**config.mk**
```make
export PLATFORM = ihp-sg13g2
export DESIGN_NAME = seq_restoring_div
export DESIGN_NICKNAME = d
export VERILOG_FILES = /design/src/rtl/seq_restoring_div.sv
export SDC_FILE = /design/constraint.sdc
export NUM_CORES = 1
export LEC_CHECK = 0
export ABC_AREA = 1
export BUFFER_PORTS_ARGS = -buffer_cell sg13g2_buf_2
export CAP_MARGIN = 40
export CORE_MARGIN = 17
export CORE_UTILIZATION = 40
export CTS_CLUSTER_DIAMETER = 120
export DETAILED_ROUTE_END_ITERATION = 16
export PLACE_DENSITY_LB_ADDON = 0.15
export SLEW_MARGIN = 20
export SYNTH_ARGS = -nofsm -noshare
export SYNTH_HDL_FRONTEND = slang
export SYNTH_SLANG_ARGS = --single-unit
export TNS_END_PERCENT = 20
```
**constraint.sdc**
```tcl
create_clock -name clk -period 3.1 [get_ports clk]
set_input_delay 0.465 -clock clk [delete_from_list [all_inputs] [get_ports clk]]
set_output_delay 0.465 -clock clk [all_outputs]
set_load 0.02 [all_outputs]
```
**src/rtl/seq_restoring_div.sv**
```systemverilog
// Sequential unsigned restoring divider, one quotient bit per clock.
//
// Ports:
//   clk, rst          clock and synchronous active-high reset
//   start             request a divide; taken only while ready is high
//   dividend, divisor operands, captured on the accepting edge
//   ready             high in IDLE and DONE
//   busy              high while iterating
//   done              one-cycle pulse, results valid
//   quotient          result quotient, held until the next accepted start
//   remainder         result remainder, held until the next accepted start
//   div_by_zero       captured divisor was zero; held like the results
module seq_restoring_div #(
  parameter int unsigned WIDTH = 32
) (
  input  logic             clk,
  input  logic             rst,
  input  logic             start,
  input  logic [WIDTH-1:0] dividend,
  input  logic [WIDTH-1:0] divisor,
  output logic             ready,
  output logic             busy,
  output logic             done,
  output logic [WIDTH-1:0] quotient,
  output logic [WIDTH-1:0] remainder,
  output logic             div_by_zero
);

  localparam int unsigned CntW = $clog2(WIDTH);
  localparam logic [CntW-1:0] LastCnt = CntW'(WIDTH - 1);

  typedef enum logic [1:0] {StIdle, StRun, StDone} state_e;

  state_e           state_q;
  logic [CntW-1:0]  cnt_q;
  // The settled partial remainder is always below the divisor, so WIDTH bits
  // hold it; the shifted value used for the trial subtract is WIDTH+1 bits.
  logic [WIDTH-1:0] p_q;
  logic [WIDTH-1:0] q_q;
  logic [WIDTH-1:0] divisor_q;
  logic             zero_q;

  logic [WIDTH:0]   shifted;
  logic [WIDTH:0]   trial;
  logic [WIDTH-1:0] p_next;
  logic [WIDTH-1:0] q_next;

  // One restoring step: shift {P,Q} left, trial-subtract the divisor as
  // a + ~b + 1 over WIDTH+1 bits, keep the difference when its sign is clear.
  always_comb begin
    shifted = {p_q, q_q[WIDTH-1]};
    trial   = shifted + ~{1'b0, divisor_q} + (WIDTH + 1)'(1);
    q_next  = {q_q[WIDTH-2:0], ~trial[WIDTH]};
    if (!trial[WIDTH]) begin
      p_next = trial[WIDTH-1:0];
    end else begin
      p_next = shifted[WIDTH-1:0];
    end
  end

  always_ff @(posedge clk) begin
    if (rst) begin
      state_q     <= StIdle;
      cnt_q       <= '0;
      p_q         <= '0;
      q_q         <= '0;
      divisor_q   <= '0;
      zero_q      <= 1'b0;
      quotient    <= '0;
      remainder   <= '0;
      div_by_zero <= 1'b0;
    end else begin
      unique case (state_q)
        StIdle, StDone: begin
          if (start) begin
            state_q     <= StRun;
            p_q         <= '0;
            q_q         <= dividend;
            divisor_q   <= divisor;
            zero_q      <= (divisor == '0);
            div_by_zero <= 1'b0;
            // A zero divisor spends a single RUN cycle, giving it a
            // two-edge latency; the results are forced at the end.
            cnt_q       <= (divisor == '0) ? LastCnt : '0;
          end else begin
            state_q <= StIdle;
          end
        end
        StRun: begin
          p_q   <= p_next;
          q_q   <= q_next;
          cnt_q <= cnt_q + CntW'(1);
          if (cnt_q == LastCnt) begin
            state_q <= StDone;
            cnt_q   <= '0;
            if (zero_q) begin
              // q_q still holds the untouched dividend here.
              quotient    <= '1;
              remainder   <= q_q;
              div_by_zero <= 1'b1;
            end else begin
              quotient  <= q_next;
              remainder <= p_next;
            end
          end
        end
        default: state_q <= StIdle;
      endcase
    end
  end

  assign ready = (state_q != StRun);
  assign busy  = (state_q == StRun);
  assign done  = (state_q == StDone);

endmodule

```
## After elaboration in Yosys (flattened, before gate mapping)

Index checks and enable logic that the tools add are counted.

| cells by class | value |
|---|---|
| add/subtract/negate cells | 3 |
| equal/unequal tests | 7 |
| reduce and logical (&&, ||, !) cells | 8 |
| bitwise gates (word level) | 2 |
| mux-type cells | 18 |

Operators by type and width:

| cell | count |
|---|---|
| 32-bit two-way mux | 5 |
| 32-bit case mux with 2 select lines | 2 |
| 33-bit by 1-bit adder with 33-bit output, second input constant | 1 |
| 33-bit adder | 1 |
| 32-bit NOT with 33-bit output | 1 |
| 32-bit zero test | 1 |
| 5-bit two-way mux | 3 |
| 5-bit case mux with 2 select lines | 1 |
| 2-bit by 1-bit != test with 1-bit output, second input constant | 3 |
| 2-bit AND reduction | 3 |
| 5-bit by 1-bit adder with 5-bit output, second input constant | 1 |
| 5-bit equality test, second input constant | 1 |
| 1-bit two-way mux | 4 |
| 2-bit case mux with 2 select lines | 1 |
| 4-bit AND reduction | 1 |
| 2-bit by 1-bit equality test with 1-bit output, second input constant | 1 |
| 2-bit equality test, second input constant | 1 |
| 2-bit zero test | 1 |
| 2-bit two-way mux | 1 |
| 2-bit != test, second input constant | 1 |
| 1-bit case mux with 2 select lines | 1 |
| 2-bit nonzero test | 1 |
| 2-bit OR reduction | 1 |
| 1-bit NOT | 1 |

| storage, ports and cells | value |
|---|---|
| flip-flop bits (word level) | 169 |
| output and inout port bits | 68 |

## Logic depth before layout (Yosys ltp)

Gate-level depths: netlist (run 1).

| depth | value |
|---|---|
| depth in word-level cells | 5 |
| depth in mapped cells | 40 |

## Least setup slack after synthesis (run 1)

OpenSTA, ideal clock, no wires.

| timing | value |
|---|---|
| kind | register -> register |
| start | reg q_q[31] |
| end | reg remainder[29] |
| slack | 272 ps |
| cell stages (with the launch flop) | 41 |
| arrival | 2706 ps |
| setup time | 121 ps |
| data required time | 2979 ps |
| buffers on the path | 2 |
| cell sequence | dfrbpq_1 -> inv_4 -> nand2_2 -> a21oi_2 -> nand2_2 -> nand3_1 -> nand2_1 -> nand2_2 -> nand2_2 -> nand3_1 -> nand2_1 -> nand3_1 -> nand2_2 -> nand3_1 -> nand2_1 -> nand3_1 -> nand2_2 -> nand3_1 -> [5 not listed] -> nand3_1 -> nand2_2 -> nand3_1 -> nand2_1 -> nand3_1 -> nand2_2 -> nand4_1 -> nand2_2 -> nand2_2 -> nand2_2 -> nand2b_1 -> nand2_2 -> buf_16 -> inv_16 -> buf_16 -> nand2_2 -> nand3_1 -> a21oi_2 |

| on the way | value |
|---|---|
| word-level cells in the longest chain between the ends | 4 |

RTL lines:

| element | line | source |
|---|---|---|
| start: declaration | 39 | `logic [WIDTH-1:0] q_q;` |
| start signal: assignment | 78 | `q_q <= dividend;` |
| start signal: assignment | 91 | `q_q <= q_next;` |
| 33-bit adder | 52 | `trial = shifted + ~{1'b0, divisor_q} + (WIDTH + 1)'(1);` |
| 33-bit by 1-bit adder with 33-bit output | 52 |  |
| 32-bit two-way mux | 54 | `if (!trial[WIDTH]) begin` |
| 32-bit two-way mux | 96 | `if (zero_q) begin` |
| end signal: assignment | 99 | `remainder <= q_q;` |
| end signal: assignment | 103 | `remainder <= p_next;` |
| end: declaration | 25 | `output logic [WIDTH-1:0] remainder,` |

Every way passes these cells.
A chain may end at the register's enable or synchronous reset.

## Worst setup path after layout (run 1)

| timing | value |
|---|---|
| start | reg p_q[0] |
| end | reg remainder[31] |

| on the way | value |
|---|---|
| word-level cells in the longest chain between the ends | 4 |

RTL lines:

| element | line | source |
|---|---|---|
| start: declaration | 38 | `logic [WIDTH-1:0] p_q;` |
| start signal: assignment | 90 | `p_q <= p_next;` |
| 33-bit adder | 52 |  |
| 33-bit by 1-bit adder with 33-bit output | 52 |  |
| 32-bit two-way mux | 54 |  |
| 32-bit two-way mux | 96 |  |

Every way passes these cells.

==> flow_results.xml, run 1 <==
<?xml version="1.0" encoding="UTF-8"?>
<metrics>
  <group name="floorplanning">
    <metric name="fp.dieArea" unit="µm²">60340</metric>
    <metric name="die_w" unit="µm">245.6</metric>
    <metric name="start_util" unit="">0.4081</metric>
    <metric name="io_pins" unit="">135</metric>
    <metric name="die_h" unit="µm">245.6</metric>
    <metric name="placement_rows" unit="">55</metric>
    <metric name="core_region_area" unit="µm²">43910</metric>
    <metric name="tapcell.inserted" unit="">0</metric>
  </group>
  <group name="grt">
    <metric name="grt_use_metal2" unit="">0.1923</metric>
    <metric name="gr-total-overflow" unit="">0</metric>
    <metric name="busiest_layer" unit="">Metal2</metric>
    <metric name="pin_count_of_the_biggest_net_entering_global_routing" unit="">17</metric>
    <metric name="gr-usage-all-layers" unit="">0.08398</metric>
    <metric name="grtUsagemetal3" unit="">0.1466</metric>
    <metric name="first_global_vias" unit="">9098</metric>
    <metric name="grt_use_metal4" unit="">0.001512</metric>
    <metric name="antenna_found_initial" unit="">0</metric>
    <metric name="grt_pass1_wl" unit="µm">59520</metric>
  </group>
  <group name="detailed_routing">
    <metric name="detail_route.drc_violations" unit="">0</metric>
    <metric name="total_length_of_routed_metal4_wires" unit="µm">714</metric>
    <metric name="routed_wl" unit="µm">38360</metric>
    <metric name="detailedRoute.firstPassIterationCount" unit="">4</metric>
    <metric name="wire_per_inst" unit="µm">24.20</metric>
    <metric name="wl_metal3" unit="µm">18650</metric>
    <metric name="routed-via-count" unit="">8668</metric>
    <metric name="route.antenna.remaining_nets" unit="">0</metric>
    <metric name="metal2_length" unit="µm">19000</metric>
    <metric name="iter_0_drt_violations" unit="">422</metric>
    <metric name="route.detailed.vias_per_inst" unit="">5.469</metric>
  </group>
  <group name="clocking">
    <metric name="ctsRootBufferMaster" unit="">buf_8</metric>
    <metric name="cts_buffers" unit="">49</metric>
    <metric name="cts_max_path_buffers" unit="">3</metric>
    <metric name="cts_tree" unit="">built</metric>
    <metric name="htree_num_levels" unit="">5</metric>
    <metric name="cts_num_sinks" unit="">169</metric>
    <metric name="worstSkewPairLatency" unit="ns">0.38</metric>
    <metric name="clk_transition_reported_paths" unit="ns">0.03</metric>
  </group>
  <group name="timing">
    <metric name="hold_viol" unit="">0</metric>
    <metric name="fin_hold_ws" unit="ns">0.2678</metric>
    <metric name="final_setup_slack_of_the_worst_path" unit="ns">-0.08899</metric>
    <metric name="worst_slew_margin_rel" unit="">0.8131</metric>
    <metric name="final_min_period_over_clock_period" unit="">1.029</metric>
    <metric name="drv_slew" unit="">0</metric>
    <metric name="unrepaired_setup_endpoints_after_global_routing" unit="">yes</metric>
    <metric name="maximum_achievable_frequency" unit="GHz">0.3136</metric>
    <metric name="setup_viol" unit="">12</metric>
    <metric name="tightest_slew" unit="ns">0.4685</metric>
    <metric name="pins_over_their_fanout_limit" unit="">1</metric>
    <metric name="finalCriticalPeriod" unit="ns">3.189</metric>
    <metric name="finClkSkew" unit="ns">0.01696</metric>
  </group>
  <group name="power">
    <metric name="power.density" unit="nW/µm²">300.2</metric>
    <metric name="p_leak" unit="nW">1476</metric>
    <metric name="power.ir.vdd_worst" unit="mV">4.917</metric>
  </group>
  <group name="synth">
    <metric name="post-synth-top-area-fraction" unit="">0.4621</metric>
    <metric name="netlist_area" unit="µm²">17920</metric>
    <metric name="post_synth_main_area_contributors" unit="">dfrbpq_1 46%, nand3_1 5.7%, o21ai_1 5.6%</metric>
    <metric name="synth_most_common_cell" unit="">dfrbpq_1</metric>
    <metric name="syn_avg_cell_area" unit="µm²">15.88</metric>
    <metric name="ys_dominant_reg_cell" unit="">dfrbpq_1</metric>
    <metric name="synth.ff_latch_count" unit="">169</metric>
    <metric name="synthTopCellsByCount" unit="">169 x dfrbpq_1, 126 x nand2_1, 112 x nand3_1, 111 x o21ai_1, 95 x a21oi_1</metric>
    <metric name="synth.lib_cells_used.distinct" unit="">30</metric>
    <metric name="synth_sequential_area_ratio" unit="">0.4621</metric>
    <metric name="synthesis.instances" unit="">1128</metric>
    <metric name="synth.yosys.warnings" unit="">1</metric>
    <metric name="post-synth-top-area-cell" unit="">dfrbpq_1</metric>
  </group>
  <group name="finish">
    <metric name="fin_cells" unit="">1585</metric>
    <metric name="post_route_cells_drive_above_1_share" unit="">0.2284</metric>
    <metric name="finalNetCount" unit="">1645</metric>
    <metric name="stdcell_area" unit="µm²">22150</metric>
    <metric name="antennaDiodeCount" unit="">0</metric>
    <metric name="area_growth_syn_to_layout" unit="%">23.61</metric>
    <metric name="fin_util" unit="">0.5044</metric>
  </group>
  <group name="worst_setup_path">
    <metric name="crit_path_max_incr_delay" unit="ns">0.19</metric>
    <metric name="beginning_of_the_worst_register_to_register_path" unit="">p_q[0]</metric>
    <metric name="worst-endpoint-arrival" unit="ns">3.43</metric>
    <metric name="worstSetupStartpointType" unit="">flip-flop</metric>
    <metric name="critical_path_depth" unit="">37</metric>
    <metric name="reg2regPathDepth" unit="">37</metric>
    <metric name="timing.critical_path.required" unit="ns">3.34</metric>
    <metric name="crit_buf_inv" unit="">2</metric>
    <metric name="cpMostUsedCell" unit="">nand3_1</metric>
    <metric name="worst_r2r_endpoint" unit="">remainder[31]</metric>
    <metric name="worst-setup-path-type" unit="">flip-flop to flip-flop</metric>
    <metric name="startpoint" unit="">p_q[0]</metric>
    <metric name="dominant_delay_contributor_by_cell_family_on_the_critical_path" unit="">simple AND/OR/NAND/NOR gates</metric>
    <metric name="timing.critical_path.to_type" unit="">flip-flop</metric>
    <metric name="critical_path_peak_fanout" unit="">3</metric>
    <metric name="slowest_stage" unit="">dfrbpq_2</metric>
    <metric name="worstSetupEndpoint" unit="">remainder[31]</metric>
    <metric name="timing.reg2reg.setup_slack" unit="ns">-0.09</metric>
  </group>
  <group name="placed_design">
    <metric name="port_buffers" unit="">134</metric>
    <metric name="dpl.hpwl" unit="µm">30800</metric>
    <metric name="dpl-instance-area" unit="µm²">20270</metric>
    <metric name="globalplace.congestion" unit="">0.5392</metric>
    <metric name="dpl_worst_slack" unit="ns">-0.05640</metric>
    <metric name="post-place-cells" unit="">1500</metric>
  </group>
  <group name="status">
    <metric name="failed_checks" unit="">fanout limit, setup timing</metric>
    <metric name="run_status" unit="">complete, but fails checks</metric>
  </group>
  <group name="flow_run">
    <metric name="cap_violations" unit="">0</metric>
  </group>
  <group name="worst_hold_path">
    <metric name="holdCritPathClass" unit="">input port to flip-flop</metric>
    <metric name="timing.hold.worst_path_depth" unit="">2</metric>
  </group>
</metrics>
-- state kept, by name, summed over array words and instances, names as in the netlist --
signal,cells
divisor_q,32
p_q,32
div_by_zero,1
cnt_q,5
state_q,2
q_q,32
quotient,32
remainder,32
zero_q,1
-- layer usage --
layer,vias up,share of wire
Metal1,4736,-
Metal2,3819,0.50
Metal3,113,0.49
Metal4,0,0.019
Metal5,-,0
-- layout make-up --
| class | count | area, µm² |
|---|---|---|
| tie cells | 169 | 1227 |
| fillers | 2631 | 21760 |
| inverters | 91 | 549.8 |
| flip-flops and latches | 169 | 8283 |
| clock buffers | 49 | 1504 |
| clock inverters | 9 | 48.99 |
| repair buffers | 306 | 2731 |
| multi-input cells | 792 | 7804 |
-- worst min path at each step --
stage	startpoint	to
global route	rst	remainder[16]
detailed placement	quotient[10]	quotient[10]
floorplan	divisor_q[16]	divisor_q[16]
CTS	divisor[17]	divisor_q[17]
finish	rst	remainder[16]
global placement	quotient[8]	quotient[8]
-- cells in the final DEF, fill, tap and decap left out, drive strengths merged, types with 8 or more instances in the layout --
master / instances
nor3: 18
nand2b: 23
nor2: 36
tiehi: 169
nand3: 112
o21ai: 111
dfrbpq: 169
nor4: 8
nand2: 216
buf: 355
a22oi: 55
inv: 100
a221oi: 11
xnor2: 31
a21oi: 159
-- power breakdown --
group / internal [W] / switching (W)
clock: 0.00154 / 0.000739
sequential: 0.00310 / 0.0000817
combinational: 0.000519 / 0.000666
total: 0.00516 / 0.00149
-- stage by stage --
step	power (W)	TNS, ns
floorplan	0.004052	0
global placement	0.004265	0
detailed placement	0.004277	-0.6147
CTS	0.006600	-0.009366
global route	0.006925	-21.28
finish	0.006648	-0.2981
-- kinds of logic after synthesis --
logic type | count (synthesis) | share of synthesized area
other cells | 1 | 0.0004051
flops | 169 | 0.4621
buf+inv | 166 | 0.1032
simple gates | 420 | 0.2067
compound gates | 336 | 0.1984
xor+xnor | 36 | 0.02917
-- what timing repair did --
action / in CTS / in global routing
pin swaps: 10 / 31
hold buffers: 0 / 0
setup buffers: 14 / 15
endpoints found under the setup margin: 50 / 66
hold endpoints to repair: 0 / 0
resized for setup: 6 / 10
Power figures use the tool's default switching activity.
==> inputs of run 2 (changes only) <==
--- a/config.mk
+++ b/config.mk
@@ -5,7 +5,6 @@
 export SDC_FILE = /design/constraint.sdc
 export NUM_CORES = 1
 export LEC_CHECK = 0
-export ABC_AREA = 1
 export BUFFER_PORTS_ARGS = -buffer_cell sg13g2_buf_2
 export CAP_MARGIN = 40
 export CORE_MARGIN = 17
==> run 2 against run 1 <==
Compared with the run above:
- the run ends with fanout limit unresolved
- wire length increased by 6.4%
- hold slack better by 0.0028 ns
- critical path depth shrank 23
- cell area grew 0.55%
- die area is 2.8% higher
==> flow_results.xml, run 2 <==
<?xml version="1.0" encoding="UTF-8"?>
<metrics>
  <group name="status">
    <metric name="run_status" unit="">complete, but fails checks</metric>
    <metric name="failed_checks" unit="">fanout limit</metric>
  </group>
  <group name="timing">
    <metric name="hold_viol" unit="">0</metric>
    <metric name="tightest_slew" unit="ns">0.5897</metric>
    <metric name="finalCriticalPeriod" unit="ns">2.751</metric>
    <metric name="finClkSkew" unit="ns">0.01118</metric>
    <metric name="fin_hold_ws" unit="ns">0.2706</metric>
    <metric name="drv_slew" unit="">0</metric>
    <metric name="setup_viol" unit="">0</metric>
    <metric name="worst_slew_margin_rel" unit="">0.7648</metric>
    <metric name="pins_over_their_fanout_limit" unit="">1</metric>
    <metric name="unrepaired_setup_endpoints_after_global_routing" unit="">no</metric>
    <metric name="setup_total_negative_slack" unit="ns">0</metric>
    <metric name="final_min_period_over_clock_period" unit="">0.8873</metric>
    <metric name="maximum_achievable_frequency" unit="GHz">0.3636</metric>
  </group>
  <group name="synth">
    <metric name="synth.yosys.warnings" unit="">1</metric>
    <metric name="synthTopCellsByCount" unit="">211 x nand2_1, 169 x dfrbpq_1, 144 x a21oi_1, 121 x nor2_1, 95 x buf_1</metric>
    <metric name="post_synth_main_area_contributors" unit="">dfrbpq_1 45%, nand2_1 8.3%, a21oi_1 7.1%</metric>
    <metric name="post-synth-top-area-cell" unit="">dfrbpq_1</metric>
    <metric name="synth_most_common_cell" unit="">nand2_1</metric>
    <metric name="syn_avg_cell_area" unit="µm²">14.38</metric>
    <metric name="ys_dominant_reg_cell" unit="">dfrbpq_1</metric>
    <metric name="synth.ff_latch_count" unit="">169</metric>
    <metric name="post-synth-top-area-fraction" unit="">0.4477</metric>
    <metric name="synthesis.instances" unit="">1286</metric>
    <metric name="netlist_area" unit="µm²">18490</metric>
    <metric name="synth.lib_cells_used.distinct" unit="">37</metric>
    <metric name="synth_sequential_area_ratio" unit="">0.4477</metric>
  </group>
  <group name="floorplanning">
    <metric name="die_h" unit="µm">249.0</metric>
    <metric name="tapcell.inserted" unit="">0</metric>
    <metric name="start_util" unit="">0.4072</metric>
    <metric name="io_pins" unit="">135</metric>
    <metric name="fp.dieArea" unit="µm²">62010</metric>
    <metric name="die_w" unit="µm">249.0</metric>
    <metric name="placement_rows" unit="">56</metric>
    <metric name="core_region_area" unit="µm²">45420</metric>
  </group>
  <group name="power">
    <metric name="p_leak" unit="nW">1534</metric>
    <metric name="power.ir.vdd_worst" unit="mV">12.78</metric>
    <metric name="power.density" unit="nW/µm²">298.6</metric>
  </group>
  <group name="grt">
    <metric name="gr-total-overflow" unit="">0</metric>
    <metric name="grt_pass1_wl" unit="µm">63960</metric>
    <metric name="gr-usage-all-layers" unit="">0.08788</metric>
    <metric name="antenna_found_initial" unit="">0</metric>
    <metric name="pin_count_of_the_biggest_net_entering_global_routing" unit="">17</metric>
    <metric name="first_global_vias" unit="">9536</metric>
  </group>
  <group name="finish">
    <metric name="finalNetCount" unit="">1697</metric>
    <metric name="stdcell_area" unit="µm²">22270</metric>
    <metric name="top_library_cells_by_usage_in_the_layout_fill_and_taps_aside" unit="">211 x nand2_1, 169 x dfrbpq_1, 169 x tiehi, 144 x a21oi_1, 137 x buf_2</metric>
    <metric name="layout.cells.most_common" unit="">nand2_1</metric>
    <metric name="layout.filler_cells" unit="">2782</metric>
    <metric name="post_route_cells_drive_above_1_share" unit="">0.1326</metric>
    <metric name="antennaDiodeCount" unit="">0</metric>
    <metric name="area_growth_syn_to_layout" unit="%">20.42</metric>
  </group>
  <group name="detailed_routing">
    <metric name="route.detailed.vias_per_inst" unit="">5.651</metric>
    <metric name="wire_per_inst" unit="µm">24.93</metric>
    <metric name="detail_route.drc_violations" unit="">0</metric>
    <metric name="routed-via-count" unit="">9251</metric>
    <metric name="routed_wl" unit="µm">40820</metric>
    <metric name="route.antenna.remaining_nets" unit="">0</metric>
    <metric name="detailedRoute.firstPassIterationCount" unit="">4</metric>
    <metric name="iter_0_drt_violations" unit="">447</metric>
  </group>
  <group name="worst_setup_path">
    <metric name="beginning_of_the_worst_register_to_register_path" unit="">p_q[5]</metric>
    <metric name="critical_path_peak_fanout" unit="">8</metric>
    <metric name="worst_r2r_endpoint" unit="">remainder[12]</metric>
    <metric name="worst-setup-path-type" unit="">flip-flop to flip-flop</metric>
    <metric name="timing.critical_path.required" unit="ns">3.33</metric>
    <metric name="timing.critical_path.to_type" unit="">flip-flop</metric>
    <metric name="timing.reg2reg.setup_slack" unit="ns">0.35</metric>
    <metric name="reg2regPathDepth" unit="">14</metric>
    <metric name="crit_path_max_incr_delay" unit="ns">0.29</metric>
    <metric name="crit_chain" unit="">nor2b_1, o21ai_1, nand3_1, a221oi_1, a21o_2, a221oi_1, o21ai_1, nor4_2, buf_2, buf_1, nor2_1, xnor2_1, a21o_1, o21ai_1</metric>
    <metric name="worstSetupStartpointType" unit="">flip-flop</metric>
    <metric name="cpMostUsedCell" unit="">o21ai_1</metric>
    <metric name="slowest_stage" unit="">a221oi_1</metric>
    <metric name="worst-endpoint-arrival" unit="ns">2.98</metric>
  </group>
  <group name="clocking">
    <metric name="clk_transition_reported_paths" unit="ns">0.03</metric>
    <metric name="cts_buffers" unit="">49</metric>
    <metric name="htree_num_levels" unit="">5</metric>
    <metric name="cts_tree" unit="">built</metric>
    <metric name="worstSkewPairLatency" unit="ns">0.37</metric>
    <metric name="post_cts_resize_count" unit="">0</metric>
    <metric name="cts_max_path_buffers" unit="">3</metric>
    <metric name="postCtsHoldBufs" unit="">0</metric>
    <metric name="cts.repair_timing.setup_buffer_count" unit="">0</metric>
    <metric name="ctsRootBufferMaster" unit="">buf_8</metric>
    <metric name="cts_num_sinks" unit="">169</metric>
  </group>
  <group name="worst_hold_path">
    <metric name="holdCritPathClass" unit="">input port to flip-flop</metric>
    <metric name="worst_hold_path.endpoint" unit="">divisor_q[4]</metric>
    <metric name="hold_start" unit="">divisor[4]</metric>
    <metric name="timing.hold.worst_path_depth" unit="">3</metric>
  </group>
  <group name="flow_run">
    <metric name="cap_violations" unit="">0</metric>
  </group>
  <group name="placed_design">
    <metric name="dpl-instance-area" unit="µm²">20720</metric>
    <metric name="port_buffers" unit="">134</metric>
    <metric name="globalplace.congestion" unit="">0.5131</metric>
    <metric name="dpl.hpwl" unit="µm">32720</metric>
  </group>
</metrics>
[run 2: worst max-delay path: cells and delay by family, from the launching register on]
kind,cells,cell delay [ns]
AO/OA/AOI/OAI,7,1.12
XOR/XNOR,1,0.13
buffers and inverters,2,0.41
flip-flops,1,0.25
AND/OR/NAND/NOR,4,0.68
[run 2: cells by family after synthesis]
family | Yosys count | synth area share
muxes | 4 | 0.003925
other | 1 | 0.0003925
xor gates and xnor gates | 57 | 0.04474
buffers and inverters | 157 | 0.06613
and+or+nand+nor | 590 | 0.2701
AOI/OAI and AO/OA | 308 | 0.1670
DFF | 169 | 0.4477
[run 2: layout make-up]
class                           instances  area [µm²]  share of cell area
Timing Repair Buffer                  243        2012             0.09036
Inverter                               39       214.1            0.009615
Sequential cell                       169        8279              0.3718
Clock inverter                          9       48.99            0.002200
Multi-Input combinational cell        959        8983              0.4034
Tie cell                              169        1227             0.05508
Clock buffer                           49        1504             0.06755
[run 2: stage by stage]
step	setup slack [ns]	utilization	power, W	std cells
after detailed placement	0.3620	0.4561	0.004381	1579
final	0.3494	0.4903	0.006650	1637
after CTS	0.3469	0.4903	0.006683	1637
after floorplan	0.9180	-	0.004178	1454
after global routing	0.08452	0.4903	0.006933	1637
after global placement	0.4769	0.4561	0.004364	1579
[run 2: how the worst max path moves through the flow]
stage,startpoint,end,slack (ns),depth (start not counted)
6_report,p_q[5],remainder[12],0.35,14
5_1_grt,p_q[5],remainder[12],0.08,14
4_1_cts,p_q[5],remainder[12],0.35,14
3_5_place_dp,p_q[5],remainder[2],0.36,14
3_3_place_gp,p_q[5],remainder[2],0.48,14
2_1_floorplan,divisor_q[13],remainder[1],0.92,15
[run 2: where the power goes]
part	internal [W]	switching (W)	total, W
logic	0.000477	0.000719	0.00120
registers	0.00308	0.0000837	0.00316
clock network	0.00154	0.000750	0.00229
[run 2: routing by layer]
| metal | wire length (µm) | track usage |
|---|---|---|
| Metal2 | 23190 | 0.2317 |
| Metal3 | 16660 | 0.1304 |
| Metal4 | 966 | 0 |
| Metal5 | 0 | 0 |
==> inputs of run 3 (changes only) <==
--- a/config.mk
+++ b/config.mk
@@ -7,12 +7,13 @@
 export LEC_CHECK = 0
 export BUFFER_PORTS_ARGS = -buffer_cell sg13g2_buf_2
 export CAP_MARGIN = 40
+export CELL_PAD_IN_SITES_DETAIL_PLACEMENT = 0
+export CELL_PAD_IN_SITES_GLOBAL_PLACEMENT = 1
 export CORE_MARGIN = 17
 export CORE_UTILIZATION = 40
 export CTS_CLUSTER_DIAMETER = 120
 export DETAILED_ROUTE_END_ITERATION = 16
 export PLACE_DENSITY_LB_ADDON = 0.15
-export SLEW_MARGIN = 20
 export SYNTH_ARGS = -nofsm -noshare
 export SYNTH_HDL_FRONTEND = slang
 export SYNTH_SLANG_ARGS = --single-unit
==> run 3 against run 2 <==
Compared with the run above:
- the run still ends with fanout limit unresolved
- hold slack got worse by 0.0044 ns
- sequential power barely moved
- power rose by 0.42%
- sequential share of layout area fell by 0.055 points
- largest cell class unchanged
- largest power group unchanged
==> flow_results.xml, run 3 (synthesized netlist as in run 2, its figures left out) <==
<?xml version="1.0" encoding="UTF-8"?>
<metrics>
  <group name="detailed_routing">
    <metric name="route.detailed.vias_per_inst" unit="">5.669</metric>
    <metric name="iter_0_drt_violations" unit="">450</metric>
    <metric name="routed_wl" unit="µm">42300</metric>
    <metric name="wl_metal3" unit="µm">17620</metric>
    <metric name="detail_route.drc_violations" unit="">0</metric>
    <metric name="wire_per_inst" unit="µm">25.76</metric>
    <metric name="route.antenna.remaining_nets" unit="">0</metric>
    <metric name="detailedRoute.firstPassIterationCount" unit="">4</metric>
    <metric name="routed-via-count" unit="">9308</metric>
    <metric name="total_length_of_routed_metal4_wires" unit="µm">1107</metric>
    <metric name="metal2_length" unit="µm">23570</metric>
  </group>
  <group name="placed_design">
    <metric name="post-place-cells" unit="">1584</metric>
    <metric name="globalplace.congestion" unit="">0.5031</metric>
    <metric name="port_buffers" unit="">134</metric>
    <metric name="dpl_worst_slack" unit="ns">0.3444</metric>
    <metric name="dpl.hpwl" unit="µm">33920</metric>
  </group>
  <group name="worst_setup_path">
    <metric name="timing.critical_path.required" unit="ns">3.35</metric>
    <metric name="timing.critical_path.to_type" unit="">flip-flop</metric>
    <metric name="crit_buf_inv" unit="">2</metric>
    <metric name="slowest_stage" unit="">nor2b_1</metric>
    <metric name="crit_chain" unit="">nor2b_1, nand2_1, nand3_1, a221oi_1, a21o_2, a221oi_1, o21ai_1, nor4_2, buf_1, buf_1, nor2_2, xnor2_1, a21o_1, a21oi_2</metric>
    <metric name="worstSetupStartpointType" unit="">flip-flop</metric>
    <metric name="crit_path_max_incr_delay" unit="ns">0.29</metric>
    <metric name="worst-setup-path-type" unit="">flip-flop to flip-flop</metric>
    <metric name="dominant_delay_contributor_by_cell_family_on_the_critical_path" unit="">compound AO/OA/AOI/OAI gates</metric>
    <metric name="critical_path_peak_fanout" unit="">8</metric>
    <metric name="worst-endpoint-arrival" unit="ns">3.01</metric>
  </group>
  <group name="clocking">
    <metric name="htree_num_levels" unit="">5</metric>
    <metric name="cts_buffers" unit="">49</metric>
    <metric name="cts_num_sinks" unit="">169</metric>
    <metric name="cts_max_path_buffers" unit="">3</metric>
    <metric name="clk_transition_reported_paths" unit="ns">0.03</metric>
    <metric name="post_cts_resize_count" unit="">0</metric>
    <metric name="worstSkewPairLatency" unit="ns">0.38</metric>
    <metric name="postCtsHoldBufs" unit="">0</metric>
    <metric name="ctsRootBufferMaster" unit="">buf_8</metric>
    <metric name="cts.repair_timing.setup_buffer_count" unit="">0</metric>
    <metric name="cts_tree" unit="">built</metric>
  </group>
  <group name="finish">
    <metric name="layout.filler_cells" unit="">2768</metric>
    <metric name="fin_cells" unit="">1642</metric>
    <metric name="area_growth_syn_to_layout" unit="%">20.59</metric>
    <metric name="antennaDiodeCount" unit="">0</metric>
    <metric name="multi_input_comb_area" unit="µm²">8983</metric>
    <metric name="top_library_cells_by_usage_in_the_layout_fill_and_taps_aside" unit="">211 x nand2_1, 169 x dfrbpq_1, 169 x tiehi, 144 x a21oi_1, 135 x buf_2</metric>
    <metric name="fin_util" unit="">0.4910</metric>
    <metric name="area.sequential" unit="µm²">8279</metric>
    <metric name="layout.cells.most_common" unit="">nand2_1</metric>
    <metric name="finalNetCount" unit="">1702</metric>
    <metric name="post_route_cells_drive_above_1_share" unit="">0.1309</metric>
  </group>
  <group name="floorplanning">
    <metric name="io_pins" unit="">135</metric>
    <metric name="die_h" unit="µm">249.0</metric>
    <metric name="tapcell.inserted" unit="">0</metric>
    <metric name="placement_rows" unit="">56</metric>
    <metric name="start_util" unit="">0.4072</metric>
    <metric name="core_region_area" unit="µm²">45420</metric>
    <metric name="die_w" unit="µm">249.0</metric>
    <metric name="fp.dieArea" unit="µm²">62010</metric>
  </group>
  <group name="power">
    <metric name="power.ir.vdd_worst" unit="mV">7.073</metric>
    <metric name="post-layout-total-power" unit="W">0.006678</metric>
    <metric name="power.density" unit="nW/µm²">299.5</metric>
    <metric name="p_leak" unit="nW">1537</metric>
  </group>
  <group name="grt">
    <metric name="pin_count_of_the_biggest_net_entering_global_routing" unit="">17</metric>
    <metric name="antenna_found_initial" unit="">0</metric>
    <metric name="grt_pass1_wl" unit="µm">65790</metric>
    <metric name="gr-total-overflow" unit="">0</metric>
    <metric name="first_global_vias" unit="">9579</metric>
    <metric name="gr-usage-all-layers" unit="">0.09062</metric>
  </group>
  <group name="timing">
    <metric name="unrepaired_setup_endpoints_after_global_routing" unit="">no</metric>
    <metric name="finClkSkew" unit="ns">0.01178</metric>
    <metric name="drv_slew" unit="">0</metric>
    <metric name="tightest_slew" unit="ns">0.5305</metric>
    <metric name="final_min_period_over_clock_period" unit="">0.8888</metric>
    <metric name="setup_viol" unit="">0</metric>
    <metric name="final_setup_slack_of_the_worst_path" unit="ns">0.3447</metric>
    <metric name="pins_over_their_fanout_limit" unit="">1</metric>
    <metric name="finalCriticalPeriod" unit="ns">2.755</metric>
    <metric name="maximum_achievable_frequency" unit="GHz">0.3629</metric>
    <metric name="worst_slew_margin_rel" unit="">0.7884</metric>
    <metric name="setup_total_negative_slack" unit="ns">0</metric>
    <metric name="hold_viol" unit="">0</metric>
  </group>
  <group name="status">
    <metric name="run_status" unit="">complete, but fails checks</metric>
    <metric name="failed_checks" unit="">fanout limit</metric>
  </group>
  <group name="flow_run">
    <metric name="cap_violations" unit="">0</metric>
  </group>
  <group name="worst_hold_path">
    <metric name="holdCritPathClass" unit="">input port to flip-flop</metric>
  </group>
</metrics>
-- run 3: changes by cell type in the layout (fill, tap and decap cells not counted), sizes merged --
cell | previous run | this run
buf | 292 | 297
-- run 3: cell type report --
class	count	share of cell area
sequential	169	0.3712
tie	169	0.05500
clock buffer	49	0.06745
multi-input combinational	959	0.4028
timing repair buffer	248	0.09169
inverter	39	0.009601
clock inverter	9	0.002197
-- run 3: worst reg2reg max path, stage by stage (launching register included) --
cell	delay (ns)
dfrbpq_1	0.26
nor2b_1	0.29
nand2_1	0.11
nand3_1	0.06
a221oi_1	0.12
a21o_2	0.23
a221oi_1	0.27
o21ai_1	0.16
nor4_2	0.21
buf_1	0.22
buf_1	0.26
nor2_2	0.08
xnor2_1	0.15
a21o_1	0.16
a21oi_2	0.05
-- run 3: stage by stage --
step,hold WS (ns),area (µm²)
finish,0.2662,22300
detailed placement,0.2891,20750
global route,0.2441,22300
global placement,0.2855,20750
CTS,0.2400,22300
floorplan,0.2826,19710
-- run 3: metal layers --
layer   GRT usage  share of wire  up-vias
Metal4   0.001610          0.026        0
Metal2     0.2342           0.56     4143
Metal3     0.1369           0.42      153
Metal1          -              -     5012
Metal5          0              0        -
-- run 3: power by group --
group          switching [W]  internal, W
clock network       0.000750      0.00154
logic               0.000745     0.000478
registers          0.0000830      0.00308
total                0.00158      0.00510
-- run 3: final timing paths --
kind	from	end	slack, ns	cells past startpoint
setup / recovery	p_q[5]	remainder[6]	0.34	14
hold / removal	divisor[12]	divisor_q[12]	0.27	3
setup reg to reg	p_q[5]	remainder[6]	0.34	14
hold reg to reg	remainder[3]	remainder[3]	0.30	2
